## config.mk

```make
export PLATFORM = asap7
export DESIGN_NAME = pipe_if_stage
export DESIGN_NICKNAME = d
export VERILOG_FILES = /design/src/rtl/pipe_pkg.sv /design/src/rtl/pipe_ifid_reg.sv /design/src/rtl/pipe_if_stage.sv
export SDC_FILE = /design/constraint.sdc
export NUM_CORES = 1
export LEC_CHECK = 0
export BUFFER_PORTS_ARGS = -buffer_cell BUFx2_ASAP7_75t_R
export CORE_MARGIN = 2
export CORE_UTILIZATION = 50
export CORNER = BC
export DETAILED_ROUTE_END_ITERATION = 10
export GPL_TIMING_DRIVEN = 0
export PLACE_DENSITY = 0.84
export SYNTH_ARGS = -nofsm -noshare
export SYNTH_HDL_FRONTEND = slang
export SYNTH_SLANG_ARGS = --single-unit
```

## constraint.sdc

```tcl
# times in ps, capacitances in fF
create_clock -name clk -period 240 [get_ports clk]
set_clock_uncertainty 5 [all_clocks]
set_input_delay 48 -clock clk [delete_from_list [all_inputs] [get_ports clk]]
set_output_delay 48 -clock clk [all_outputs]
set_load 3 [all_outputs]
```

## src/rtl/pipe_pkg.sv

```systemverilog
// ---------------------------------------------------------------------------
// pipe_pkg
// Shared definitions for the pipelined MIPS front end.
//   PIPE_RESET_PC : default PC loaded on reset
//   INST_NOP      : instruction word used for an empty IF/ID register
//   if_state_t    : fetch controller states (FETCH, WAIT, HOLD)
//   if_id_t       : IF/ID bundle (pc, pc4, inst, valid), also consumed by ID
//   word_align()  : clears the byte-offset bits of an address
// ---------------------------------------------------------------------------
package pipe_pkg;

  localparam logic [31:0] PIPE_RESET_PC = 32'h0000_0000;
  localparam logic [31:0] INST_NOP      = 32'h0000_0000;

  typedef enum logic [1:0] {
    FETCH = 2'd0,
    WAIT  = 2'd1,
    HOLD  = 2'd2
  } if_state_t;

  typedef struct packed {
    logic [31:0] pc;
    logic [31:0] pc4;
    logic [31:0] inst;
    logic        valid;
  } if_id_t;

  function automatic logic [31:0] word_align(input logic [31:0] addr);
    return addr & 32'hFFFF_FFFC;
  endfunction

endpackage

```

## src/rtl/pipe_ifid_reg.sv

```systemverilog
// ---------------------------------------------------------------------------
// pipe_ifid_reg
// IF/ID pipeline register with flush, hold and load controls.
// Priority: flush (valid cleared) > hold (keep everything) > load (capture
// i_d) > otherwise a bubble (valid cleared, payload kept).
// Ports:
//   clk, clrn : clock, asynchronous active-low reset
//   i_load    : capture i_d
//   i_flush   : squash the held instruction
//   i_hold    : downstream stall, keep the current contents
//   i_d       : incoming IF/ID bundle
//   o_q       : registered IF/ID bundle
// ---------------------------------------------------------------------------
module pipe_ifid_reg
  import pipe_pkg::*;
(
  input  logic   clk,
  input  logic   clrn,
  input  logic   i_load,
  input  logic   i_flush,
  input  logic   i_hold,
  input  if_id_t i_d,
  output if_id_t o_q
);

  if_id_t r_q;

  always_ff @(posedge clk or negedge clrn) begin
    if (!clrn) begin
      r_q <= '{pc: 32'd0, pc4: 32'd0, inst: INST_NOP, valid: 1'b0};
    end else if (i_flush) begin
      r_q.valid <= 1'b0;
    end else if (!i_hold) begin
      if (i_load) begin
        r_q <= i_d;
      end else begin
        r_q.valid <= 1'b0;
      end
    end
  end

  assign o_q = r_q;

endmodule

```

## src/rtl/pipe_if_stage.sv

```systemverilog
// ---------------------------------------------------------------------------
// pipe_if_stage
// Instruction-fetch stage plus IF/ID register. Holds the PC, fetches words
// over a req/ack handshake, parks an acked word while ID stalls, and applies
// branch/jump redirects from ID (one wrong-path slot is squashed).
// Optional feature macro: PIPE_IF_PERF_EN adds fetch_cnt / stall_cnt.
// Ports:
//   clk, clrn        : clock, asynchronous active-low reset
//   id_stall         : ID cannot accept an instruction, IF/ID holds
//   redirect         : taken branch / jump from ID (single-cycle pulse)
//   redirect_pc      : redirect target (low two bits ignored)
//   imem_req         : fetch request (low only while a word is parked)
//   imem_addr        : fetch address
//   imem_ack         : response strobe, imem_rdata valid this cycle
//   imem_rdata       : fetched instruction word
//   pc               : current PC register
//   if_pc/if_pc4     : address (and address+4) of the IF/ID instruction
//   if_inst          : IF/ID instruction word
//   if_valid         : IF/ID holds a real instruction
//   fetch_cnt        : (PIPE_IF_PERF_EN) valid IF/ID loads
//   stall_cnt        : (PIPE_IF_PERF_EN) cycles spent in WAIT or HOLD
// ---------------------------------------------------------------------------
module pipe_if_stage
  import pipe_pkg::*;
#(
  parameter logic [31:0] RESET_PC = PIPE_RESET_PC
) (
  input  logic        clk,
  input  logic        clrn,
  input  logic        id_stall,
  input  logic        redirect,
  input  logic [31:0] redirect_pc,
  output logic        imem_req,
  output logic [31:0] imem_addr,
  input  logic        imem_ack,
  input  logic [31:0] imem_rdata,
  output logic [31:0] pc,
  output logic [31:0] if_pc,
  output logic [31:0] if_pc4,
  output logic [31:0] if_inst,
  output logic        if_valid
`ifdef PIPE_IF_PERF_EN
  ,
  output logic [31:0] fetch_cnt,
  output logic [31:0] stall_cnt
`endif
);

  if_state_t   r_state, w_state_nxt;
  logic [31:0] r_pc, w_pc_nxt, w_pc_plus4;
  logic        r_drop, w_drop_nxt, w_drop_set;
  logic [31:0] r_old_addr;
  logic [31:0] r_buf_pc, r_buf_inst;
  logic        w_park, w_load;
  if_id_t      w_ifid_d, w_ifid_q;

  assign w_pc_plus4 = r_pc + 32'd4;
  // The drop flag is armed only on the cycle it first becomes set; a second
  // redirect while a drop is pending keeps the original outstanding address.
  assign w_drop_set = w_drop_nxt && !r_drop;

  always_comb begin
    w_state_nxt = r_state;
    w_pc_nxt    = r_pc;
    w_drop_nxt  = r_drop;
    w_park      = 1'b0;
    w_load      = 1'b0;
    w_ifid_d    = '{pc: r_pc, pc4: w_pc_plus4, inst: imem_rdata, valid: 1'b1};

    if (redirect) begin
      // Any ack this cycle belongs to the wrong path and is discarded. A
      // request still outstanding must be drained before the new target.
      w_state_nxt = FETCH;
      w_pc_nxt    = word_align(redirect_pc);
      w_drop_nxt  = ((r_state == WAIT) || r_drop) && !imem_ack;
    end else begin
      case (r_state)
        HOLD: begin
          if (!id_stall) begin
            w_load      = 1'b1;
            w_ifid_d    = '{pc: r_buf_pc, pc4: w_pc_plus4, inst: r_buf_inst, valid: 1'b1};
            w_pc_nxt    = w_pc_plus4;
            w_state_nxt = FETCH;
          end
        end
        default: begin
          if (imem_ack && r_drop) begin
            // Stale response of the pre-redirect request: consume and ignore.
            w_drop_nxt  = 1'b0;
            w_state_nxt = FETCH;
          end else if (imem_ack) begin
            if (!id_stall) begin
              w_load      = 1'b1;
              w_pc_nxt    = w_pc_plus4;
              w_state_nxt = FETCH;
            end else begin
              w_park      = 1'b1;
              w_state_nxt = HOLD;
            end
          end else begin
            w_state_nxt = WAIT;
          end
        end
      endcase
    end
  end

  always_ff @(posedge clk or negedge clrn) begin
    if (!clrn) begin
      r_state    <= FETCH;
      r_pc       <= RESET_PC;
      r_drop     <= 1'b0;
      r_old_addr <= 32'd0;
    end else begin
      r_state <= w_state_nxt;
      r_pc    <= w_pc_nxt;
      r_drop  <= w_drop_nxt;
      if (w_drop_set) begin
        r_old_addr <= r_pc;
      end
    end
  end

  // Park buffer: payload only, its occupancy is the HOLD state.
  always_ff @(posedge clk) begin
    if (w_park) begin
      r_buf_pc   <= r_pc;
      r_buf_inst <= imem_rdata;
    end
  end

  pipe_ifid_reg u_ifid (
    .clk     (clk),
    .clrn    (clrn),
    .i_load  (w_load),
    .i_flush (redirect),
    .i_hold  (id_stall),
    .i_d     (w_ifid_d),
    .o_q     (w_ifid_q)
  );

`ifdef PIPE_IF_PERF_EN
  logic [31:0] r_fetch_cnt, r_stall_cnt;

  always_ff @(posedge clk or negedge clrn) begin
    if (!clrn) begin
      r_fetch_cnt <= 32'd0;
      r_stall_cnt <= 32'd0;
    end else begin
      if (w_load) begin
        r_fetch_cnt <= r_fetch_cnt + 32'd1;
      end
      if (r_state != FETCH) begin
        r_stall_cnt <= r_stall_cnt + 32'd1;
      end
    end
  end

  assign fetch_cnt = r_fetch_cnt;
  assign stall_cnt = r_stall_cnt;
`endif

  // While a drop is pending the old address stays on the bus until its ack.
  assign imem_req  = (r_state != HOLD);
  assign imem_addr = r_drop ? r_old_addr : r_pc;
  assign pc        = r_pc;
  assign if_pc     = w_ifid_q.pc;
  assign if_pc4    = w_ifid_q.pc4;
  assign if_inst   = w_ifid_q.inst;
  assign if_valid  = w_ifid_q.valid;

endmodule

```

# == After elaboration in Yosys (flattened, before gate mapping) ==
# Cells that the tools add are included.
# W data, S select, Z words.
# op_classes
eq_ne,6
add_sub_neg,1
bitwise_logic,2
n_mux,29
reduce_logical,9
# op_table
cell,count
$mux W32,6
$mux W97,1
$add A32 B3 Y32 const B,1
$mux W1,16
$mux W2,6
$logic_and A1 B1 Y1,3
$ne A3 B2 Y1 const B,1
$ne A3 B3 Y1 const B,1
$reduce_and A3 Y1,1
$reduce_bool A3 Y1,1
$eq A2 B1 Y1 const B,1
$eq A2 B2 Y1 const B,1
$logic_not A1 Y1,2
$ne A2 B1 Y1 const B,1
$ne A2 B2 Y1 const B,1
$not A1 Y1,2
$reduce_and A2 Y1,1
$logic_or A1 B1 Y1,1
# totals
ff_bits,228
out_inout_bits,162
wordCells,57
input_bits,69

# == Depth between registers and ports, before layout ==
# Gate-level depths: netlist of run 1.
# depth
depth_word,8
depth_mapped,8
mapped_depth_nobuf,6

# == Cells and area by module ==
# Synthesis of run 1 repeated with hierarchy kept, for this count alone.
# unflattened
hier_cells,1264
area_unflattened_um2,171.621
# modules_own_cells
mod,cells_per_inst,n_inst,seq_area_each_um2,area_each_um2
pipe_if_stage,828,1,41.961,105.997
pipe_ifid_reg,436,1,36.771,65.625

# == Worst setup path after synthesis of run 1 ==
# Ideal clock, no wire load.
# synth_timing
kind,register to register
from,register r_pc[3] (netlist: pc[3])
to,register u_ifid.r_q (netlist bit u_ifid.o_q[51])
stages_incl_launch_ff,8
synth_period_minus_slack_ps,227.0
t_arrival_ps,206.7
setup_time_ps,15.3
setup_slack_ps,13.0
t_required_ps,219.7
n_path_buf,2
path_cell_list,DFFASRHQNx1 OR5x1 OR4x1 BUFx6f BUFx3 OA21x2 OR3x1 OAI21x1
# synth_between
elab_chain_cells,2
# synth_lines
item,line,text
"start, declared",pipe_if_stage.sv:50,"logic [31:0] r_pc, w_pc_nxt, w_pc_plus4;"
"start signal, assigned",pipe_if_stage.sv:116,r_pc <= w_pc_nxt;
$add A32 B3 Y32,pipe_if_stage.sv:57,assign w_pc_plus4 = r_pc + 32'd4;
$mux W97,pipe_if_stage.sv:77,case (r_state)
"end signal, assigned",pipe_ifid_reg.sv:30,"r_q <= '{pc: 32'd0, pc4: 32'd0, inst: INST_NOP, valid: 1'b0};"
"end signal, assigned",pipe_ifid_reg.sv:35,r_q <= i_d;
"end, declared",pipe_ifid_reg.sv:26,if_id_t r_q;
# Every way passes these cells.
# A chain may end at the register's enable or synchronous reset.

# == Final worst setup path of run 1 ==
# layout_timing
from,register r_drop
to,output imem_addr[24]
# layout_between
elab_chain_cells,1
# layout_lines
item,line,text
"start, declared",pipe_if_stage.sv:51,"logic r_drop, w_drop_nxt, w_drop_set;"
"start signal, assigned",pipe_if_stage.sv:117,r_drop <= w_drop_nxt;
$mux W32,pipe_if_stage.sv:165,assign imem_addr = r_drop ? r_old_addr : r_pc;
"end, declared",pipe_if_stage.sv:34,"output logic [31:0] imem_addr,"
# Every way passes these cells.

==> results of run 1 <==
==> routing by layer <==
| layer | part of all wire [%] | global-route usage (%) | up-vias |
|---|---|---|---|
| M7 | 0 | 0 | - |
| M6 | 0.043 | 0 | 0 |
| M5 | 4.0 | 2.75 | 4 |
| M4 | 17 | 4.68 | 201 |
| M3 | 48 | 22.7 | 1249 |
| M2 | 31 | 23.8 | 7132 |
| M1 | - | - | 4779 |
==> registers in the layout (all words and copies together) (netlist names) <==
| name | count |
|---|---|
| r_old_addr | 30 |
| pc | 30 |
| r_state | 2 |
| r_buf_pc | 30 |
| u_ifid.o_q | 93 |
| r_drop | 1 |
| r_buf_inst | 32 |
==> repair_timing <==
item | 4_1_cts | 5_1_grt
hold buffers | 120 | 0
setup endpoints to repair | 88 | 107
cloned | 2 | 3
pin swaps | 4 | 9
resized for setup | 95 | 43
setup buffers | 10 | 22
hold endpoints to repair | 137 | 0
==> area by class of cell <==
class                   instances  area, um^2
multi-input cells             654        66.0
flip-flops and latches        218        77.2
clock buffers                  45        6.55
plain buffers                 107        9.29
tie cells                     164        7.17
inverters                     184        8.15
clock inverters                 3       0.190
fillers                      1522         102
well taps                     130        3.79
repair buffers                376        31.0
==> worst min-delay path, stage by stage <==
cell and delay, ps:
BUFx2 10, BUFx2 12, BUFx3 30
==> worst max path at each step <==
stage                    start             end  slack, ps  cells after the start
floorplan                pc[3]  u_ifid.o_q[51]         13                      7
global placement          clrn  u_ifid.o_q[10]        -23                      1
detailed placement  r_state[1]    r_buf_pc[28]        -20                      8
CTS                     r_drop   imem_addr[11]        -18                      5
global route            r_drop   imem_addr[13]        -27                      5
finish                  r_drop   imem_addr[24]        -22                      5
==> Yosys cell counts (all sizes together) <==
cell type / n
BUF: 110
OR5: 4
NOR3: 4
DFFHQN: 62
AOI21: 32
AO22: 4
TIELO: 1
AND5: 1
OR2: 10
OR4: 16
XNOR2: 13
AND3: 8
AOI22: 2
OA21: 98
AOI211: 2
INV: 184
NAND2: 109
OA211: 73
AND4: 1
AND2: 14
AOI221: 2
TIEHI: 1
OAI21: 14
OA22: 1
AO21: 158
NOR2: 55
AO221: 13
DFFASRHQN: 156
OR3: 20
==> cell usage in the layout (no fill, tap or decap), types with 6 or more instances in the layout <==
cell type	count
BUFx2	396
INVx1	180
AO21x1	158
DFFASRHQNx1	156
TIEHIx1	156
NAND2x1	100
OA21x2	98
OA211x2	73
DFFHQNx1	62
NOR2x1	55
BUFx3	47
BUFx6f	39
AOI21x1	32
BUFx8	26
OR3x1	18
OR4x1	16
OAI21x1	14
XNOR2x2	13
AND2x2	13
AO221x1	13
OR2x2	10
NAND2x2	9
AND3x1	8
TIELOx1	8
BUFx4f	6
==> power by group through the flow <==
stage / registers, mW / clock network [mW] / logic, mW
floorplan: 1.81 / 0 / 0.998
global placement: 1.83 / 0 / 1.35
detailed placement: 1.83 / 0 / 1.37
CTS: 1.80 / 1.18 / 1.47
global route: 1.81 / 1.23 / 1.58
finish: 1.79 / 1.18 / 1.52
==> metrics by stage <==
stage | TNS [ps] | std cells | hold WS, ps
after CTS | -469 | 1859 | 1.04
after detailed placement | -765 | 1680 | 33.1
after global placement | -1949 | 1678 | 33.0
after global routing | -808 | 1881 | 0.614
after floorplan | 0 | 1330 | 26.1
final | -607 | 1881 | 3.26
==> cells by family after synthesis <==
family / Yosys count / share of synthesized area, %
XOR/XNOR: 13 / 1.31
other: 2 / 0.0551
AND/OR/NAND/NOR: 242 / 13.8
buffers and inverters: 294 / 10.3
AO/OA/AOI/OAI: 399 / 26.0
flip-flops: 218 / 48.6
==> flow_metrics.env, run 1 <==
export IMPL_portBuffers=218
export IMPL_setup_slack_ps=-21.9
export IMPL_final_util_pct=67.1
export IMPL_regToRegStartpoint="r_drop"
export IMPL_final_area_um2=209
export IMPL_avgSynthCellArea_um2=0.136
export IMPL_path_clk_slew_ps=13
export IMPL_yosysTopAreaCellShare_pct=37.2
export IMPL_p_seq_share_pct=40.0
export IMPL_worst_path_largest_cell_delay_ps=48
export IMPL_cp_required_ps=187
export IMPL_crit_family="buffers and inverters"
export IMPL_grt_use_total_pct=11.1
export IMPL_hold_class="in -> async"
export IMPL_finalCritPeriodShare_pct=109
export IMPL_area_delta_synth_final_pct=31.8
export IMPL_yosysWarnings=1
export IMPL_ys_top_cells_by_area="DFFASRHQNx1, DFFHQNx1, AO21x1, OA21x2, NAND2x1"
export IMPL_crit_path_max_fanout=8
export IMPL_cpMostUsedCell="BUFx6f"
export IMPL_route_m4_wl_um=781
export IMPL_synth_seq_area_share_pct=48.6
export IMPL_fmax_ghz=3.82
export IMPL_slew_viol_final=0
export IMPL_internal_power_mw=3.06
export IMPL_switching_share_pct=31.8
export IMPL_p_leak_nw=112
export IMPL_arrival_ps=209
export IMPL_start_util_pct=50.9
export IMPL_slew_headroom_pct=66.7
export IMPL_wl_m2_um=1400
export IMPL_cts_sinks=218
export IMPL_reg2reg_to="pc[19]"
export IMPL_path_class="reg -> out"
export IMPL_wl_per_cell_um=2.44
export IMPL_synth_top_area_cell="DFFASRHQNx1"
export IMPL_grt_pass1_wl_um=6790
export IMPL_p_comb_share_pct=33.8
export IMPL_first_global_vias=12200
export IMPL_tightest_slew_ps=107
export IMPL_finalSetupViolCount=30
export IMPL_min_period_ps=262
export IMPL_cts_path_max_buffers=3
export IMPL_core_area_um2=312
export IMPL_die_area_um2=476
export IMPL_ios=231
export IMPL_power_mw=4.49
export IMPL_synth_cell_type_count=31
export IMPL_switchingPower_mw=1.43
export IMPL_power_density_mw_per_mm2=21500
export IMPL_avgViaCountPerCell=7.11
export IMPL_status="finished with violations"
export IMPL_first_pass_iters=4
export IMPL_clkPwrFrac_pct=26.3
export IMPL_violations="setup timing"
export IMPL_root_buffer="BUFx4"
export IMPL_rsz0062_at_grt="true"
export IMPL_cp_slowest_cell="DFFASRHQNx1"
export IMPL_syn_inst=1168
export IMPL_grt_max_degree=58
export IMPL_maxCapViolCount=0
export IMPL_synth_seq_cells=218
export IMPL_htreeDepth=1
export IMPL_std_cell_rows=65
export IMPL_ir_worst_vdd_mv=6.18
export IMPL_place_area_um2=186
export IMPL_ff2ff_setup_slack_ps=2
export IMPL_cts_buffers=26
export IMPL_die_y_um=21.8
export IMPL_fin_nets=1800
export IMPL_fp_dieW_um=21.8
export IMPL_drive_gt1_share_pct=43.2
export IMPL_wl_m3_um=2230
export IMPL_grt_overflow=0
export IMPL_dp_slack_ps=-19.5
export IMPL_end_kind="output pin"
export IMPL_antennaDiodeCount=0
export IMPL_dp_hpwl_um=3320
export IMPL_clkLatencyLatePin_ps=73
export IMPL_hold_viol_final=0
export IMPL_drtIter0Drc=323
export IMPL_worst_path_buf_inv=3
export IMPL_reg2reg_depth=9
export IMPL_vias=13400
export IMPL_path_cells="BUFx6f -> BUFx12f -> NAND2x1 -> OA21x2 -> BUFx6f"
export IMPL_cts_tree="built"
export IMPL_place_congestion=0.606
export IMPL_synth_area_um2=159
export IMPL_ant_nets=0
export IMPL_routed_wl_um=4600
export IMPL_drcViolationCount=0
export IMPL_start_kind="flip-flop"
(Power assumes the default switching activity.)
==> inputs of run 2 (changes only) <==
CORE_ASPECT_RATIO = 1.4   (was not set)
HOLD_SLACK_MARGIN = 15.0   (was not set)
==> flow_metrics.env, run 2 (synthesis results as in run 1) <==
export IMPL_violations="setup timing"
export IMPL_final_common_cell="BUFx2"
export IMPL_clkLatencyLatePin_ps=74
export IMPL_htreeDepth=1
export IMPL_setup_slack_ps=-18.8
export IMPL_finalCritPeriodShare_pct=108
export IMPL_cts_buffers=24
export IMPL_multi_input_area_um2=67.0
export IMPL_place_area_um2=187
export IMPL_first_global_vias=12400
export IMPL_drcViolationCount=0
export IMPL_power_density_mw_per_mm2=21100
export IMPL_rsz0062_at_grt="true"
export IMPL_top_layer="M5"
export IMPL_path_cells="BUFx6f -> BUFx12f -> NAND2x2 -> OA21x2 -> BUFx6f"
export IMPL_worst_path_buf_inv=3
export IMPL_wl_m3_um=2390
export IMPL_ir_worst_vdd_mv=7.42
export IMPL_p_leak_nw=117
export IMPL_slew_headroom_pct=39.5
export IMPL_path_clk_slew_ps=14
export IMPL_regToRegStartpoint="pc[27]"
export IMPL_drive_gt1_share_pct=46.6
export IMPL_end_kind="output pin"
export IMPL_layout_common_cells="BUFx2, INVx1, AO21x1, DFFASRHQNx1, TIEHIx1"
export IMPL_tightest_slew_ps=193
export IMPL_finalSetupViolCount=30
export IMPL_dp_slack_ps=-17.8
export IMPL_path_class="reg -> out"
export IMPL_cts_path_max_buffers=3
export IMPL_die_y_um=25.1
export IMPL_grt_overflow=0
export IMPL_core_area_um2=312
export IMPL_seq_area_um2=77.2
export IMPL_root_buffer="BUFx4"
export IMPL_largest_reg_flops=93
export IMPL_area_delta_synth_final_pct=36.7
export IMPL_crit_family="buffers and inverters"
export IMPL_start_kind="flip-flop"
export IMPL_fillers=1436
export IMPL_cp_slowest_cell="DFFASRHQNx1"
export IMPL_drtIter0Drc=323
export IMPL_grt_max_degree=57
export IMPL_route_m4_wl_um=662
export IMPL_place_congestion=0.622
export IMPL_instances_no_fill=1981
export IMPL_wl_per_cell_um=2.33
export IMPL_cts_sinks=218
export IMPL_status="finished with violations"
export IMPL_worst_path_largest_cell_delay_ps=47
export IMPL_critPathLaunch="r_drop"
export IMPL_fin_nets=1879
export IMPL_avgViaCountPerCell=6.85
export IMPL_arrival_ps=206
export IMPL_ant_nets=0
export IMPL_grt_use_total_pct=11.1
export IMPL_maxCapViolCount=0
export IMPL_cts_tree="built"
export IMPL_hold_viol_final=0
export IMPL_vias=13600
export IMPL_grt_pass1_wl_um=6880
export IMPL_cpMostUsedCell="BUFx6f"
export IMPL_antennaDiodeCount=0
export IMPL_hold_slack_ps=19.4
export IMPL_dp_hpwl_um=3310
export IMPL_min_period_ps=259
export IMPL_place_inst=1704
export IMPL_hold_class="in -> reg"
export IMPL_final_area_um2=217
export IMPL_wl_m2_um=1400
export IMPL_fmax_ghz=3.86
export IMPL_min_from="redirect_pc[29]"
export IMPL_std_cell_rows=77
export IMPL_crit_path_max_fanout=8
export IMPL_fp_dieW_um=19.1
export IMPL_cp_required_ps=187
export IMPL_routed_wl_um=4620
export IMPL_ios=231
export IMPL_die_area_um2=478
export IMPL_start_util_pct=50.9
export IMPL_portBuffers=218
export IMPL_slew_viol_final=0
export IMPL_first_pass_iters=4
## run 2: worst reg2reg max path, stage delays in order, from the launching register on
cell,delay [ps]
DFFASRHQNx1,60
BUFx3,23
OR4x1,29
OR4x1,36
OR5x1,38
XNOR2x2,22
AO21x1,13
## run 2: path summary, 6_finish.rpt
check | end | slack (ps) | cells past startpoint
min in group asynchronous | r_old_addr[14] | 27 | 6
setup / recovery | imem_addr[3] | -19 | 5
hold / removal | pc[29] | 19 | 5
max in group asynchronous | r_old_addr[2] | 117 | 6
hold reg to reg | u_ifid.o_q[0] | 33 | 1
setup reg to reg | pc[31] | 2 | 6
## run 2: layout make-up
type	instances	share of cell area [%]
sequential	218	35.6
multi-input combinational	654	30.9
timing repair buffer	457	17.0
buffer	107	4.38
inverter	184	3.76
tie	164	3.30
clock buffer	42	3.03
tap	154	2.07
clock inverter	1	0.0336
## run 2: stage by stage
stage / TNS [ps] / util (%) / power (mW)
after global placement: -1695 / 59.7 / 3.18
after CTS: -464 / 68.4 / 4.53
after floorplan: 0 / - / 2.81
after detailed placement: -715 / 59.9 / 3.19
after global routing: -716 / 69.6 / 4.70
final: -498 / 69.6 / 4.57
## run 2: power breakdown
part	internal (mW)	switching [mW]	total (mW)	leakage, nW
sequential	1.65	0.142	1.80	27.6
combinational	0.790	0.805	1.60	84.1
clock	0.691	0.489	1.18	5.66
total	3.14	1.44	4.57	117
## run 2: per-layer routing
metal / track usage [%] / vias to the layer above
M1: - / 4934
M2: 22.3 / 7251
M3: 24.2 / 1199
M4: 4.28 / 180
M5: 2.79 / 0
M6: 0 / 0
M7: 0 / -
## run 2: repair_timing
action	4_1_cts	5_1_grt
endpoints found under the hold margin	151	4
gates resized for setup	102	64
setup endpoints to repair	97	123
setup buffers	19	12
gates cloned	2	2
pin swaps	5	16
hold buffers	200	2
==> inputs of run 3 (changes only) <==
CORE_UTILIZATION = 53   (was 50)
PLACE_DENSITY = 0.88   (was 0.84)
==> flow_metrics.env, run 3 (synthesis results as in run 1) <==
export IMPL_status="finished with violations"
export IMPL_violations="setup timing"
export IMPL_vias=13700
export IMPL_hold_slack_ps=17.1
export IMPL_grt_max_degree=52
export IMPL_end_kind="output pin"
export IMPL_finalSetupViolCount=31
export IMPL_grt_use_total_pct=11.9
export IMPL_p_leak_nw=114
export IMPL_reg2reg_depth=7
export IMPL_final_util_pct=72.8
export IMPL_slew_headroom_pct=65.9
export IMPL_die_area_um2=456
export IMPL_power_mw=4.42
export IMPL_grt_pass1_wl_um=6990
export IMPL_instances_no_fill=1972
export IMPL_cts_sinks=218
export IMPL_std_cell_rows=75
export IMPL_antennaDiodeCount=0
export IMPL_ir_worst_vdd_mv=6.56
export IMPL_largest_reg_flops=93
export IMPL_power_density_mw_per_mm2=20600
export IMPL_fin_nets=1873
export IMPL_wl_per_cell_um=2.36
export IMPL_start_util_pct=54.0
export IMPL_root_buffer="BUFx4"
export IMPL_routed_wl_um=4660
export IMPL_fp_dieW_um=18.6
export IMPL_fmax_ghz=3.84
export IMPL_final_common_cell="BUFx2"
export IMPL_portBuffers=218
export IMPL_path_class="reg -> out"
export IMPL_hold_depth=5
export IMPL_drive_gt1_share_pct=45.1
export IMPL_grt_overflow=0
export IMPL_critPathLaunch="r_drop"
export IMPL_maxCapViolCount=0
export IMPL_regToRegStartpoint="pc[2]"
export IMPL_min_period_ps=260
export IMPL_slew_viol_final=0
export IMPL_area_delta_synth_final_pct=34.8
export IMPL_arrival_ps=207
export IMPL_min_from="redirect_pc[2]"
export IMPL_setup_slack_ps=-20.3
export IMPL_drtIter0Drc=249
export IMPL_core_area_um2=294
export IMPL_finalCritPeriodShare_pct=108
export IMPL_clkLatencyLatePin_ps=74
export IMPL_htreeDepth=1
export IMPL_place_inst=1701
export IMPL_avgViaCountPerCell=6.93
export IMPL_cts_buffers=24
export IMPL_hold_class="in -> reg"
export IMPL_final_area_um2=214
export IMPL_place_area_um2=187
export IMPL_path_clk_slew_ps=13
export IMPL_cts_tree="built"
export IMPL_ios=231
export IMPL_crit_path_max_fanout=10
export IMPL_layout_common_cells="BUFx2, INVx1, AO21x1, DFFASRHQNx1, TIEHIx1"
export IMPL_ant_nets=0
export IMPL_first_pass_iters=4
export IMPL_dp_hpwl_um=3340
export IMPL_drcViolationCount=0
export IMPL_first_global_vias=12600
export IMPL_rsz0062_at_grt="true"
export IMPL_hold_viol_final=0
export IMPL_die_y_um=24.5
export IMPL_place_congestion=0.589
export IMPL_tightest_slew_ps=109
export IMPL_start_kind="flip-flop"
export IMPL_cp_required_ps=187
export IMPL_cts_path_max_buffers=3
==> run 3: cell types whose count changed in the layout (fill, tap and decap cells not counted), moves of 2 or more <==
cell,delta
BUFx8,-5
NAND2x1,+18
BUFx4f,+6
INVx2,-3
NAND2x2,-18
BUFx12,-3
BUFx2,+2
BUFx6f,-9
INVx1,+7
==> run 3: timing repair <==
item	in CTS	in global routing
setup buffers	19	11
gates cloned	2	2
setup endpoints to repair	119	118
resized for setup	101	29
hold buffers	193	5
endpoints found under the hold margin	209	5
pin swaps	4	11
==> run 3: layout make-up <==
cell class | instances | area, um^2
flip-flops and latches | 218 | 77.2
tie cells | 164 | 7.17
repair buffers | 452 | 36.2
clock inverters | 5 | 0.248
fillers | 1349 | 80.1
plain buffers | 106 | 9.24
inverters | 184 | 8.14
clock buffers | 39 | 5.50
well taps | 150 | 4.37
multi-input cells | 654 | 65.9
==> run 3: critical path, cell delays in order, from the launching register on <==
cell and delay [ps]:
DFFASRHQNx1 47, BUFx6f 21, BUFx12f 17, NAND2x1 11, OA21x2 17, BUFx3 14
==> run 3: path summary, 6_finish.rpt <==
| kind | slack (ps) | to |
|---|---|---|
| max | -20 | imem_addr[2] |
| min | 17 | pc[2] |
| max reg2reg | -0.7 | pc[25] |
| min in group asynchronous | 19 | u_ifid.o_q[60] |
| max in group asynchronous | 104 | u_ifid.o_q[29] |
| min reg2reg | 34 | u_ifid.o_q[0] |
==> run 3: layer usage <==
metal	vias up	global-route usage, %	wire, um
M1	4923	-	-
M2	7229	23.5	1310
M3	1308	26.8	2440
M4	201	4.46	709
M5	4	3.09	193
M6	0	0	0
M7	-	0	0
==> run 3: stage by stage <==
step	TNS [ps]	setup WS [ps]
6_report	-530	-20.3
5_1_grt	-699	-25.3
4_1_cts	-497	-17.6
3_5_place_dp	-796	-19.4
3_3_place_gp	-1964	-19.2
2_1_floorplan	0	13.0
==> run 3: power breakdown <==
part | internal [mW] | switching [mW]
Combinational | 0.774 | 0.799
Clock | 0.560 | 0.486
Sequential | 1.65 | 0.144
